[config.mk]
export PLATFORM = ihp-sg13g2
export DESIGN_NAME = alu_serial_seq
export DESIGN_NICKNAME = d
export VERILOG_FILES = /design/src/rtl/alu_serial_seq.sv
export SDC_FILE = /design/constraint.sdc
export NUM_CORES = 1
export LEC_CHECK = 0
export BUFFER_PORTS_ARGS = -buffer_cell sg13g2_buf_2
export CAP_MARGIN = 20
export CORE_ASPECT_RATIO = 0.7
export CORE_MARGIN = 22
export CORE_UTILIZATION = 25
export DETAILED_ROUTE_END_ITERATION = 12
export PLACE_DENSITY = 0.44
export SLEW_MARGIN = 15
export SYNTH_ARGS = -nofsm -noshare
export SYNTH_HDL_FRONTEND = slang
export SYNTH_SLANG_ARGS = --single-unit
[constraint.sdc]
create_clock -name i_clk -period 1.3 [get_ports i_clk]
set_input_delay 0.065 -clock i_clk [delete_from_list [all_inputs] [get_ports i_clk]]
set_output_delay 0.065 -clock i_clk [all_outputs]
set_load 0.005 [all_outputs]
[src/rtl/alu_serial_seq.sv]
// alu_serial_seq: bit-serial sequencer that drives one combinational 1-bit ALU
// slice for WIDTH cycles, LSB first, and assembles a WIDTH-bit result with
// Zero/CarryOut flags.
// Optional feature: define ALU_SERIAL_OVF_EN to add the o_overflow port
// (signed overflow for ADD/SUB).
//
//   state  | meaning
//   S_IDLE | waiting for i_start; slice data inputs forced low
//   S_RUN  | presenting bit r_idx to the slice, capturing one result bit per clock
//   S_DONE | one-cycle Done pulse; i_start here chains straight into S_RUN
module alu_serial_seq #(
  parameter int WIDTH = 24
) (
  input  logic             i_clk,
  input  logic             i_rst,
  input  logic             i_start,
  input  logic [2:0]       i_alu_op,
  input  logic [WIDTH-1:0] i_op_a,
  input  logic [WIDTH-1:0] i_op_b,
  output logic             o_alu_a,
  output logic             o_alu_b,
  output logic             o_alu_cin,
  output logic             o_alu_binvert,
  output logic [1:0]       o_alu_op,
  input  logic             i_alu_result,
  input  logic             i_alu_cout,
  output logic             o_busy,
  output logic             o_done,
  output logic [WIDTH-1:0] o_result,
  output logic             o_zero,
`ifdef ALU_SERIAL_OVF_EN
  output logic             o_overflow,
`endif
  output logic             o_carry_out
);

  localparam int IW = $clog2(WIDTH);
  localparam logic [IW-1:0] LAST_IDX = IW'(WIDTH - 1);

  typedef enum logic [1:0] {S_IDLE, S_RUN, S_DONE} state_t;

  state_t           r_state;
  state_t           w_next;
  logic [WIDTH-1:0] r_a;
  logic [WIDTH-1:0] r_b;
  logic [2:0]       r_op;
  logic [IW-1:0]    r_idx;
  logic             r_carry;
  logic [WIDTH-1:0] r_result;
  logic             r_zero;
  logic             r_carry_out;
  logic             w_accept;
  logic             w_last;
  logic             w_run;
  logic             w_cin;
  logic [WIDTH-1:0] w_res_nxt;

  // Next-state decode; a Start is only honoured from IDLE or DONE.
  always_comb begin
    w_next   = r_state;
    w_accept = 1'b0;
    case (r_state)
      S_IDLE: begin
        if (i_start) begin
          w_accept = 1'b1;
          w_next   = S_RUN;
        end
      end
      S_RUN: begin
        if (w_last) w_next = S_DONE;
      end
      S_DONE: begin
        if (i_start) begin
          w_accept = 1'b1;
          w_next   = S_RUN;
        end else begin
          w_next = S_IDLE;
        end
      end
      default: w_next = S_IDLE;
    endcase
  end

  // Slice drive and result assembly; bit 0 takes BInvert as carry-in so SUB is A + ~B + 1.
  always_comb begin
    w_run          = (r_state == S_RUN);
    w_last         = (r_idx == LAST_IDX);
    w_cin          = (r_idx == '0) ? r_op[2] : r_carry;
    o_alu_a        = w_run & r_a[r_idx];
    o_alu_b        = w_run & r_b[r_idx];
    o_alu_cin      = w_run & w_cin;
    o_alu_binvert  = r_op[2];
    o_alu_op       = r_op[1:0];
    w_res_nxt      = r_result;
    w_res_nxt[r_idx] = i_alu_result;
  end

  // Sequencer state, operand latches, bit counter and result/flag registers.
  always_ff @(posedge i_clk) begin
    if (i_rst) begin
      r_state     <= S_IDLE;
      r_a         <= '0;
      r_b         <= '0;
      r_op        <= '0;
      r_idx       <= '0;
      r_carry     <= 1'b0;
      r_result    <= '0;
      r_zero      <= 1'b0;
      r_carry_out <= 1'b0;
    end else begin
      r_state <= w_next;
      if (w_accept) begin
        r_a      <= i_op_a;
        r_b      <= i_op_b;
        r_op     <= i_alu_op;
        r_idx    <= '0;
        r_carry  <= 1'b0;
        r_result <= '0;
      end else if (w_run) begin
        r_result <= w_res_nxt;
        r_carry  <= i_alu_cout;
        if (w_last) begin
          r_zero      <= (w_res_nxt == '0);
          r_carry_out <= i_alu_cout;
        end else begin
          r_idx <= r_idx + 1'b1;
        end
      end
    end
  end

`ifdef ALU_SERIAL_OVF_EN
  logic r_overflow;

  // Signed overflow is carry-into xor carry-out of the MSB, meaningful only for ADD/SUB.
  always_ff @(posedge i_clk) begin
    if (i_rst) begin
      r_overflow <= 1'b0;
    end else if (w_run && w_last) begin
      r_overflow <= (r_op[1:0] == 2'b10) & (w_cin ^ i_alu_cout);
    end
  end

  assign o_overflow = r_overflow;
`endif

  assign o_busy      = (r_state == S_RUN);
  assign o_done      = (r_state == S_DONE);
  assign o_result    = r_result;
  assign o_zero      = r_zero;
  assign o_carry_out = r_carry_out;

endmodule

==> out/metrics.sh, run 1 <==
FINAL_SETUP_MARGIN_NS=-0.0545
POWERDENSITY_nW_PER_UM2=591
IO_BUFFER_COUNT=89
N_ANTENNA_CELL=0
ROWS=40
ROUTED_WIRE_LENGTH_MM=22.1
FANOUT_VIOLATIONS=1
P_LEAK_nW=1370
TIMING_MAX_TRANSITION_VIOLATIONS_FINAL=0
PIN_COUNT_OF_THE_BIGGEST_NET_ENTERING_GLOBAL_ROUTING=17
DP_CELLS=710
CLK_LATENCY_NS=0.32
YS.WARNINGS.COUNT=1
DRT_DRC=0
CTS_MADE_BUFFERS=17
TIGHTESTPINTRANSITION_NS=0.273
COMBINED_AREA_OF_ALL_SYNTHESIZED_CELLS_UM2=8260
CTS_BUFFER_DEPTH=2
WORSTSETUPSTARTPOINTTYPE='flop'
FLOORPLAN.TAPCELLS=0
IOS=90
FINCLKSKEW_NS=0.0299
SYN_AVG_CELL_AREA_UM2=16.4
DRIVE_GT1_SHARE_PCT=19.1
FINALCRITPERIODSHARE_PCT=104
FINALSETUPVIOLATIONS=3
HOLD_VIOLATIONS=0
GRT_ANTENNA_BEFORE_REPAIR=0
WORST_HOLD_PATH.ENDPOINT='o_result[23]'
FIRSTDRTPASSITERS=4
TIMING.CRITICAL_PATH.FANOUT_MAX=5
FINALWEIGHTEDCONGESTION=0.519
MAX_FREQ_MHz=738
ROUTE.DETAILED.WL_PER_INST_UM=27.5
CHIPWIDTH_UM=261
DR.FIRST_ITER.DRC_COUNT=188
GLOBALROUTEOVERFLOWTOTAL=0
NUM-FILL-CELLS=2173
FAILED_CHECKS='fanout limit, setup timing'
RSZ0062_AT_GRT='true'
FF2FF_PATH_DEPTH=8
ROUTE.ANTENNA.REMAINING_NETS=0
POST_SYNTH_INST_COUNT=502
LAYOUTNONFILLERINSTCOUNT=805
PLACE_HPWL_MM=17.7
WORST_HOLD_PATH.NUM_CELLS=3
SYNTH_CELL_TYPES=34
INITIAL_CELL_DENSITY_OF_THE_CORE_PCT=25.2
REG2REG_TO='o_zero'
FINAL_NET_COUNT=852
MIN-DELAY-START='i_alu_result'
LARGEST_VOLTAGE_DROP_ON_THE_VDD_NET_V=0.0274
R2R_START='r_idx[0]'
HTREE_LEVELS=4
DATA_REQUIRED_CRITICAL_PATH_NS=1.50
FINAL.MIN_CLOCK_PERIOD_NS=1.35
YS_SEQ_ELEMENTS=85
GRT_FIRST_PASS_WIRELENGTH_MM=34.0
CTS-ROOT-BUF='sg13g2_buf_8'
TIMING_WORST_SETUP_PATH_TYPE='flop to flop'
MAX_SLEW_MARGIN_PCT=89.1
CORE_REGION_AREA_UM2=32800
CRITICAL_PATH_ARRIVAL_NS=1.56
DR_TOTAL_VIAS=4366
TOTAL_POWER_mW=6.99
DP_SLACK_NS=0.0332
SYNTH_SEQ_AREA_SHARE_PCT=50.4
CLOCK_SINK_COUNT=85
RUN_STATUS='finished, violations left'
WORST_SETUP_PATH_STARTPOINT='r_idx[0]'
REG_TO_REG_SLACK_SETUP_NS=-0.05
FLOW.AREA_GROWTH_FROM_SYNTHESIS_PCT=43.2
GRT_USE_TOTAL_PCT=5.94
GRT_PASS1_VIAS=4841
CHIPHEIGHT_UM=196
PATH_CLK_SLEW_NS=0.03
ENDPOINT_KIND='flop'
AVGVIACOUNTPERCELL=5.42
DIE_AREA_UM2=51200
MAXIMUM_CAPACITANCE_VIOLATIONS=0
CTS_TREE='done'
WORSTHOLDPATHTYPE='primary input to flop'
## synthesized netlist by cell type
library cell | n | area (um2)
sg13g2_inv_1 | 3 | 16.3
sg13g2_and2_1 | 5 | 45.4
sg13g2_buf_1 | 32 | 232
sg13g2_nor4_1 | 5 | 54.4
sg13g2_nand3b_1 | 1 | 12.7
sg13g2_buf_2 | 4 | 36.3
sg13g2_mux4_1 | 12 | 457
sg13g2_tiehi | 1 | 7.26
sg13g2_a21o_1 | 1 | 12.7
sg13g2_mux2_1 | 2 | 36.3
sg13g2_or2_1 | 8 | 72.6
sg13g2_a22oi_1 | 10 | 108
sg13g2_buf_8 | 6 | 142
sg13g2_or3_1 | 4 | 50.8
sg13g2_nand2_1 | 111 | 806
sg13g2_dfrbpq_1 | 85 | 4160
sg13g2_nor3_1 | 12 | 109
sg13g2_nor2b_2 | 1 | 12.7
sg13g2_nor2b_1 | 3 | 27.2
sg13g2_inv_2 | 1 | 7.26
sg13g2_nor3_2 | 1 | 16.3
sg13g2_nand2_2 | 3 | 32.7
sg13g2_o21ai_1 | 34 | 308
sg13g2_a21oi_1 | 88 | 798
sg13g2_nand2b_2 | 2 | 29.0
sg13g2_nor4_2 | 3 | 65.3
sg13g2_nor2_1 | 16 | 116
sg13g2_buf_4 | 3 | 43.5
sg13g2_nor2_2 | 5 | 54.4
sg13g2_or4_1 | 2 | 29.0
sg13g2_nand2b_1 | 8 | 72.6
sg13g2_xor2_1 | 1 | 14.5
sg13g2_nand4_1 | 2 | 21.8
sg13g2_nand3_1 | 27 | 245
## area by class of cell
type,instances,area [um2],share of cell area [%]
multi-input combinational,367,3630,30.7
sequential,85,4170,35.3
tie,85,617,5.22
clock inverter,11,59.9,0.506
clock buffer,17,749,6.34
timing repair buffer,236,2580,21.8
inverter,4,23.6,0.199
## cell usage in the layout, fill, tap and decap left out, types with 4 or more instances in the layout
| cell | n |
|---|---|
| sg13g2_o21ai_1 | 34 |
| sg13g2_nor4_1 | 5 |
| sg13g2_dfrbpq_1 | 82 |
| sg13g2_mux4_1 | 12 |
| sg13g2_buf_4 | 4 |
| sg13g2_nor3_1 | 12 |
| sg13g2_nor2_2 | 6 |
| sg13g2_tiehi | 85 |
| sg13g2_or2_1 | 7 |
| sg13g2_or3_1 | 4 |
| sg13g2_nand2_1 | 111 |
| sg13g2_buf_2 | 99 |
| sg13g2_dlygate4sd3_1 | 53 |
| sg13g2_a22oi_1 | 10 |
| sg13g2_inv_1 | 14 |
| sg13g2_buf_16 | 18 |
| sg13g2_nor2_1 | 15 |
| sg13g2_buf_8 | 7 |
| sg13g2_a21oi_1 | 87 |
| sg13g2_nand3_1 | 27 |
| sg13g2_nand2b_1 | 7 |
| sg13g2_buf_1 | 72 |
## cells by family (layout without fill, tap and decap cells)
logic type / Yosys count / count (layout) / synth area share, %
xor gates and xnor gates: 1 / 1 / 0.176
other: 1 / 85 / 0.0879
DFF: 85 / 85 / 50.4
muxes: 14 / 14 / 5.98
buffers and inverters: 49 / 268 / 5.78
AOI/OAI and AO/OA: 133 / 133 / 14.9
and+or+nand+nor: 219 / 219 / 22.7
## worst max path at each step
stage	to	slack (ns)	cells past startpoint
floorplan	o_zero	0.18	7
global placement	o_zero	0.05	7
detailed placement	o_zero	0.03	7
CTS	o_alu_b	-0.09	7
global route	o_alu_b	-0.23	7
finish	o_zero	-0.05	8
## per-layer routing
layer / wire length (um) / track usage [%] / up-vias
Metal5: 0 / 0 / -
Metal4: 375 / 0.119 / 0
Metal3: 11000 / 10.9 / 66
Metal2: 10700 / 12.9 / 1966
Metal1: - / - / 2334
## stage by stage
step / util [%] / setup TNS, ns / area (um2) / hold slack [ns]
after floorplan: - / 0 / 8870 / 0.126
after global placement: 30.1 / 0 / 9880 / 0.239
after detailed placement: 30.1 / 0 / 9880 / 0.243
after CTS: 35.8 / -0.247 / 11700 / 0.0450
after global routing: 36.1 / -1.44 / 11800 / 0.101
final: 36.1 / -0.155 / 11800 / 0.0805
## state kept, by name, indices dropped and copies added (netlist names)
name	cells
o_result	24
r_a	24
r_b	24
r_idx	5
r_op	3
r_state	2
o_carry_out	1
o_zero	1
r_carry	1
## critical path, stage by stage (launching register included)
cell,delay (ns)
sg13g2_dfrbpq_2,0.21
sg13g2_buf_8,0.09
sg13g2_buf_1,0.14
sg13g2_nand2b_2,0.11
sg13g2_nor4_1,0.13
sg13g2_or2_1,0.12
sg13g2_nand4_1,0.15
sg13g2_nor4_2,0.14
sg13g2_a21o_1,0.14
## repair_timing
| action | CTS | global route |
|---|---|---|
| pin swaps | 9 | 7 |
| setup buffers | 10 | 4 |
| hold buffers | 53 | 0 |
| gates resized for setup | 12 | 14 |
| endpoints found under the hold margin | 55 | 0 |
| setup endpoints to repair | 3 | 20 |
| cloned | 0 | 0 |
## power by group
group          switching (mW)  internal [mW]
clock                   0.889           1.87
sequential             0.0353           3.66
combinational           0.253          0.285
total                    1.18           5.81
Power figures use the tool's default switching activity.
==> run 2: changes to the inputs <==
--- a/config.mk
+++ b/config.mk
@@ -11,6 +11,7 @@
 export CORE_MARGIN = 22
 export CORE_UTILIZATION = 25
 export DETAILED_ROUTE_END_ITERATION = 12
+export HOLD_SLACK_MARGIN = 0.15
 export PLACE_DENSITY = 0.44
 export SLEW_MARGIN = 15
 export SYNTH_ARGS = -nofsm -noshare
==> out/metrics.sh, run 2 (synthesis results as in run 1) <==
RUN_STATUS='finished, violations left'
FAILED_CHECKS='fanout limit, setup timing'
DRT_DRC=0
CTS_MADE_BUFFERS=17
IOS=90
DP_SLACK_NS=0.0332
CRITICAL_PATH_ARRIVAL_NS=1.30
HOLD_VIOLATIONS=0
ROUTE.DETAILED.WL_PER_INST_UM=27.4
MAXIMUM_CAPACITANCE_VIOLATIONS=0
INITIAL_CELL_DENSITY_OF_THE_CORE_PCT=25.2
CLK_LATENCY_NS=0.32
CLOCK_SINK_COUNT=85
IO_BUFFER_COUNT=89
FLOW.AREA_GROWTH_FROM_SYNTHESIS_PCT=43.4
ENDPOINT_KIND='output port'
AVGVIACOUNTPERCELL=5.39
WIRELENGTH_METAL2_MM=10.6
P_LEAK_nW=1370
PIN_COUNT_OF_THE_BIGGEST_NET_ENTERING_GLOBAL_ROUTING=17
FINAL.MIN_CLOCK_PERIOD_NS=1.36
CORE_REGION_AREA_UM2=32800
CTS-ROOT-BUF='sg13g2_buf_8'
FIRSTDRTPASSITERS=4
FINCLKSKEW_NS=0.0295
CHIPHEIGHT_UM=196
FANOUT_VIOLATIONS=1
GRT_ANTENNA_BEFORE_REPAIR=0
GRT_USE_TOTAL_PCT=5.95
DIE_AREA_UM2=51200
RSZ0062_AT_GRT='true'
TIMING_WORST_SETUP_PATH_TYPE='flop to output port'
CHIPWIDTH_UM=261
GRT_FIRST_PASS_WIRELENGTH_MM=34.0
METAL4_LENGTH_UM=420
FINALSETUPVIOLATIONS=3
DP_CELLS=710
CTS_TREE='done'
WORSTSETUPSTARTPOINTTYPE='flop'
FINAL_NET_COUNT=853
DR.FIRST_ITER.DRC_COUNT=192
FLOORPLAN.TAPCELLS=0
FINAL_SETUP_MARGIN_NS=-0.0609
NUM-FILL-CELLS=2171
PLACE_HPWL_MM=17.7
ROUTED_WIRE_LENGTH_MM=22.1
MAX_SLEW_MARGIN_PCT=89.2
WORSTHOLDPATHTYPE='primary input to flop'
TIGHTESTPINTRANSITION_NS=0.271
LAYOUTNONFILLERINSTCOUNT=806
DRIVE_GT1_SHARE_PCT=19.1
LARGEST_VOLTAGE_DROP_ON_THE_VDD_NET_V=0.0274
FINALWEIGHTEDCONGESTION=0.519
MAX_FREQ_MHz=735
CTS_BUFFER_DEPTH=2
ROWS=40
SETUP_TNS_NS=-0.123
HTREE_LEVELS=4
MOST_COMMON_CELL_AFTER_LAYOUT_FILL_AND_TAPS_ASIDE='sg13g2_nand2_1'
MOSTFREQUENTLAYOUTCELLS='111 x sg13g2_nand2_1, 99 x sg13g2_buf_2, 87 x sg13g2_a21oi_1'
POWERDENSITY_nW_PER_UM2=591
TIMING_MAX_TRANSITION_VIOLATIONS_FINAL=0
DR_TOTAL_VIAS=4347
GLOBALROUTEOVERFLOWTOTAL=0
TIMING.CRITICAL_PATH.FANOUT_MAX=8
N_ANTENNA_CELL=0
DATA_REQUIRED_CRITICAL_PATH_NS=1.24
DR_WL_METAL3_MM=11.0
ROUTE.ANTENNA.REMAINING_NETS=0
FINALCRITPERIODSHARE_PCT=105
PATH_CLK_SLEW_NS=0.03
GRT_PASS1_VIAS=4847
-- run 2: worst max-delay path, cell delays in order (launching register included) --
cell and delay, ns:
sg13g2_dfrbpq_1 0.25, sg13g2_nand2b_1 0.16, sg13g2_nor2_2 0.15, sg13g2_buf_2 0.12
sg13g2_a22oi_1 0.07, sg13g2_nand3_1 0.06, sg13g2_and2_1 0.11, sg13g2_buf_2 0.08
-- run 2: final timing paths --
path                 start       to  slack [ns]  cells after the start
setup / recovery  r_idx[2]  o_alu_b       -0.06                      7
hold / removal     i_start  r_a[17]        0.21                      5
setup reg to reg  r_idx[0]   o_zero       -0.02                      9
hold reg to reg    r_b[15]  r_b[15]        0.30                      2
-- run 2: stage by stage --
stage / instance area, um2 / hold slack (ns) / power (mW) / utilization [%]
after floorplan: 8870 / 0.126 / 3.97 / -
final: 11800 / 0.209 / 7.00 / 36.1
after detailed placement: 9880 / 0.243 / 4.15 / 30.1
after CTS: 11700 / 0.211 / 7.05 / 35.8
after global routing: 11800 / 0.192 / 7.26 / 36.1
after global placement: 9880 / 0.239 / 4.15 / 30.1
-- run 2: repair_timing --
action / in CTS / in global routing
resized for setup: 12 / 14
setup buffers: 10 / 4
setup endpoints to repair: 3 / 20
hold buffers: 54 / 0
endpoints found under the hold margin: 57 / 0
pin swaps: 9 / 7
-- run 2: layout make-up --
type,count,area [um2],share of cell area [%]
flip-flops and latches,85,4170,35.2
multi-input cells,367,3630,30.7
repair buffers,237,2590,21.9
clock buffers,17,749,6.33
tie cells,85,617,5.21
clock inverters,11,59.9,0.506
inverters,4,23.6,0.199
-- run 2: layer usage --
layer	part of all wire (%)	track usage (%)	vias up
Metal2	48	12.9	1952
Metal3	50	10.9	59
Metal1	-	-	2336
Metal4	1.9	0.119	0
Metal5	0	0	-
-- run 2: where the power goes --
group / total [mW] / switching (mW) / internal, mW
combinational: 0.541 / 0.254 / 0.287
sequential: 3.69 / 0.0352 / 3.66
clock: 2.76 / 0.889 / 1.87
total: 7.00 / 1.18 / 5.82
==> run 3: changes to the inputs <==
--- a/config.mk
+++ b/config.mk
@@ -13,6 +13,7 @@
 export DETAILED_ROUTE_END_ITERATION = 12
 export HOLD_SLACK_MARGIN = 0.15
 export PLACE_DENSITY = 0.44
+export RECOVER_POWER = 100
 export SLEW_MARGIN = 15
 export SYNTH_ARGS = -nofsm -noshare
 export SYNTH_HDL_FRONTEND = slang
==> out/metrics.sh, run 3 (synthesis results as in run 1) <==
RUN_STATUS='finished, violations left'
FAILED_CHECKS='fanout limit, setup timing'
ROWS=40
PLACE_HPWL_MM=17.7
FLOORPLAN.TAPCELLS=0
WORSTSETUPSTARTPOINTTYPE='flop'
SHARE_SEQ_OF_TOTAL_POWER_PCT=52.8
TOTAL_POWER_mW=6.99
P_INT_mW=5.81
P_LEAK_nW=1370
HTREE_LEVELS=4
LARGEST_VOLTAGE_DROP_ON_THE_VDD_NET_V=0.0322
TIGHTESTPINTRANSITION_NS=0.267
CHIPHEIGHT_UM=196
WORSTPATHBUFFERINVERTERCOUNT=2
NUM-FILL-CELLS=2183
PLACED_INST_AREA_UM2=9880
FINAL_NET_COUNT=853
DATA_REQUIRED_CRITICAL_PATH_NS=1.50
AVGVIACOUNTPERCELL=5.38
DP_SLACK_NS=0.0332
GRT_ANTENNA_BEFORE_REPAIR=0
LAYOUTNONFILLERINSTCOUNT=806
WORST_HOLD_PATH.NUM_CELLS=5
WORST_HOLD_PATH.ENDPOINT='r_b[21]'
MIN-DELAY-START='i_start'
INITIAL_CELL_DENSITY_OF_THE_CORE_PCT=25.2
GRT_FIRST_PASS_WIRELENGTH_MM=34.0
P_SWITCHING_mW=1.18
GRT_USE_TOTAL_PCT=5.95
N_ANTENNA_CELL=0
FLOW.AREA_GROWTH_FROM_SYNTHESIS_PCT=42.5
SHARE_COMB_OF_TOTAL_POWER_PCT=7.7
FINALWEIGHTEDCONGESTION=0.519
FINALHOLDWORSTSLACK_NS=0.228
DIE_AREA_UM2=51200
CLOCK_POWER_SHARE_PCT=39.5
PIN_COUNT_OF_THE_BIGGEST_NET_ENTERING_GLOBAL_ROUTING=17
CRIT_PATH_CELL_TRACE='buf_8 > buf_1 > nand2_1 > or2_1 > nor3_1 > nand4_1 > nor4_2 > a21o_1'
MAXIMUM_CAPACITANCE_VIOLATIONS=0
FINAL.MIN_CLOCK_PERIOD_NS=1.37
HOLD_VIOLATIONS=0
CPPEAKSTAGEDELAY_NS=0.21
CTS_TREE='done'
CRITICAL_PATH_DEPTH=8
GLOBALROUTEOVERFLOWTOTAL=0
ROUTE.ANTENNA.REMAINING_NETS=0
DR.FIRST_ITER.DRC_COUNT=228
CORE_REGION_AREA_UM2=32800
TIMING_MAX_TRANSITION_VIOLATIONS_FINAL=0
MAX_SLEW_MARGIN_PCT=89.3
ROUTED_WIRE_LENGTH_MM=22.1
MAX_FREQ_MHz=728
CLK_LATENCY_NS=0.32
FINALSETUPVIOLATIONS=3
CLOCK_SINK_COUNT=85
CTS_MADE_BUFFERS=17
DP_CELLS=710
FINCLKSKEW_NS=0.0299
DR_TOTAL_VIAS=4335
CRITICAL_PATH_ARRIVAL_NS=1.57
FIRSTDRTPASSITERS=4
SETUP_TNS_NS=-0.175
DRT_DRC=0
RSZ0062_AT_GRT='true'
FINAL_CORE_UTIL_PCT=35.9
R2R_START='r_idx[0]'
POWERDENSITY_nW_PER_UM2=594
SWITCHING_SHARE_PCT=16.8
ENDPOINT_KIND='flop'
ROUTE.DETAILED.WL_PER_INST_UM=27.4
FINAL_DESIGN_AREA_NO_FILL_UM2=11800
REG_TO_REG_SLACK_SETUP_NS=-0.07
IO_BUFFER_COUNT=89
CHIPWIDTH_UM=261
REG2REG_TO='o_zero'
CPLARGESTDELAYFAMILY='simple AND/OR/NAND/NOR gates'
DRIVE_GT1_SHARE_PCT=14.6
CTS_BUFFER_DEPTH=2
GRT_PASS1_VIAS=4847
TIMING_WORST_SETUP_PATH_TYPE='flop to flop'
TIMING.CRITICAL_PATH.FANOUT_MAX=5
CRIT_PATH_TOP_DELAY_CELL='sg13g2_dfrbpq_2'
WORSTHOLDPATHTYPE='primary input to flop'
FINAL_SETUP_MARGIN_NS=-0.0742
CTS-ROOT-BUF='sg13g2_buf_8'
FF2FF_PATH_DEPTH=8
MOSTFREQUENTLAYOUTCELLS='112 x sg13g2_nand2_1, 105 x sg13g2_buf_1, 87 x sg13g2_a21oi_1'
FINALCRITPERIODSHARE_PCT=106
MOST_COMMON_CELL_AFTER_LAYOUT_FILL_AND_TAPS_ASIDE='sg13g2_nand2_1'
IOS=90
PATH_CLK_SLEW_NS=0.03
FANOUT_VIOLATIONS=1
## run 3: cell type report
type / count / area, um2 / area share (%)
Sequential cell: 85 / 4170 / 35.4
Multi-Input combinational cell: 367 / 3620 / 30.7
Timing Repair Buffer: 237 / 2530 / 21.5
Clock buffer: 17 / 749 / 6.37
Tie cell: 85 / 617 / 5.24
Clock inverter: 11 / 59.9 / 0.509
Inverter: 4 / 23.6 / 0.200
## run 3: power by group through the flow
stage,logic [mW],registers [mW],clock network [mW]
after floorplan,0.262,3.71,0
after detailed placement,0.421,3.73,0
after CTS,0.532,3.70,2.82
after global placement,0.418,3.73,0
after global routing,0.598,3.70,2.96
final,0.538,3.69,2.76
## run 3: worst register-to-register path: stages (launching register included)
cell and delay (ns):
sg13g2_dfrbpq_2 0.21, sg13g2_buf_8 0.09, sg13g2_buf_1 0.14, sg13g2_nand2_1 0.09, sg13g2_or2_1 0.14, sg13g2_nor3_1 0.15, sg13g2_nand4_1 0.17, sg13g2_nor4_2 0.13
sg13g2_a21o_1 0.13
## run 3: worst max-delay path by stage
stage | to | startpoint | slack, ns
finish | o_zero | r_idx[0] | -0.07
global route | o_alu_b | r_idx[0] | -0.23
CTS | o_alu_b | r_idx[0] | -0.09
detailed placement | o_zero | r_idx[0] | 0.03
global placement | o_zero | r_idx[3] | 0.05
floorplan | o_zero | r_idx[2] | 0.18
## run 3: per-layer routing
metal   wire (um)  part of all wire (%)  track usage, %  up-vias
Metal2      10600                    48            12.9     1936
Metal4        435                   2.0           0.119        2
Metal3      11000                    50            10.9       62
Metal1          -                     -               -     2335
Metal5          2                0.0091               0        -
## run 3: timing repair
item / in CTS / in global routing
hold buffers: 54 / 0
endpoints found under the setup margin: 3 / 20
pin swaps: 9 / 7
resized for setup: 12 / 14
setup buffers: 10 / 4
hold endpoints to repair: 57 / 0
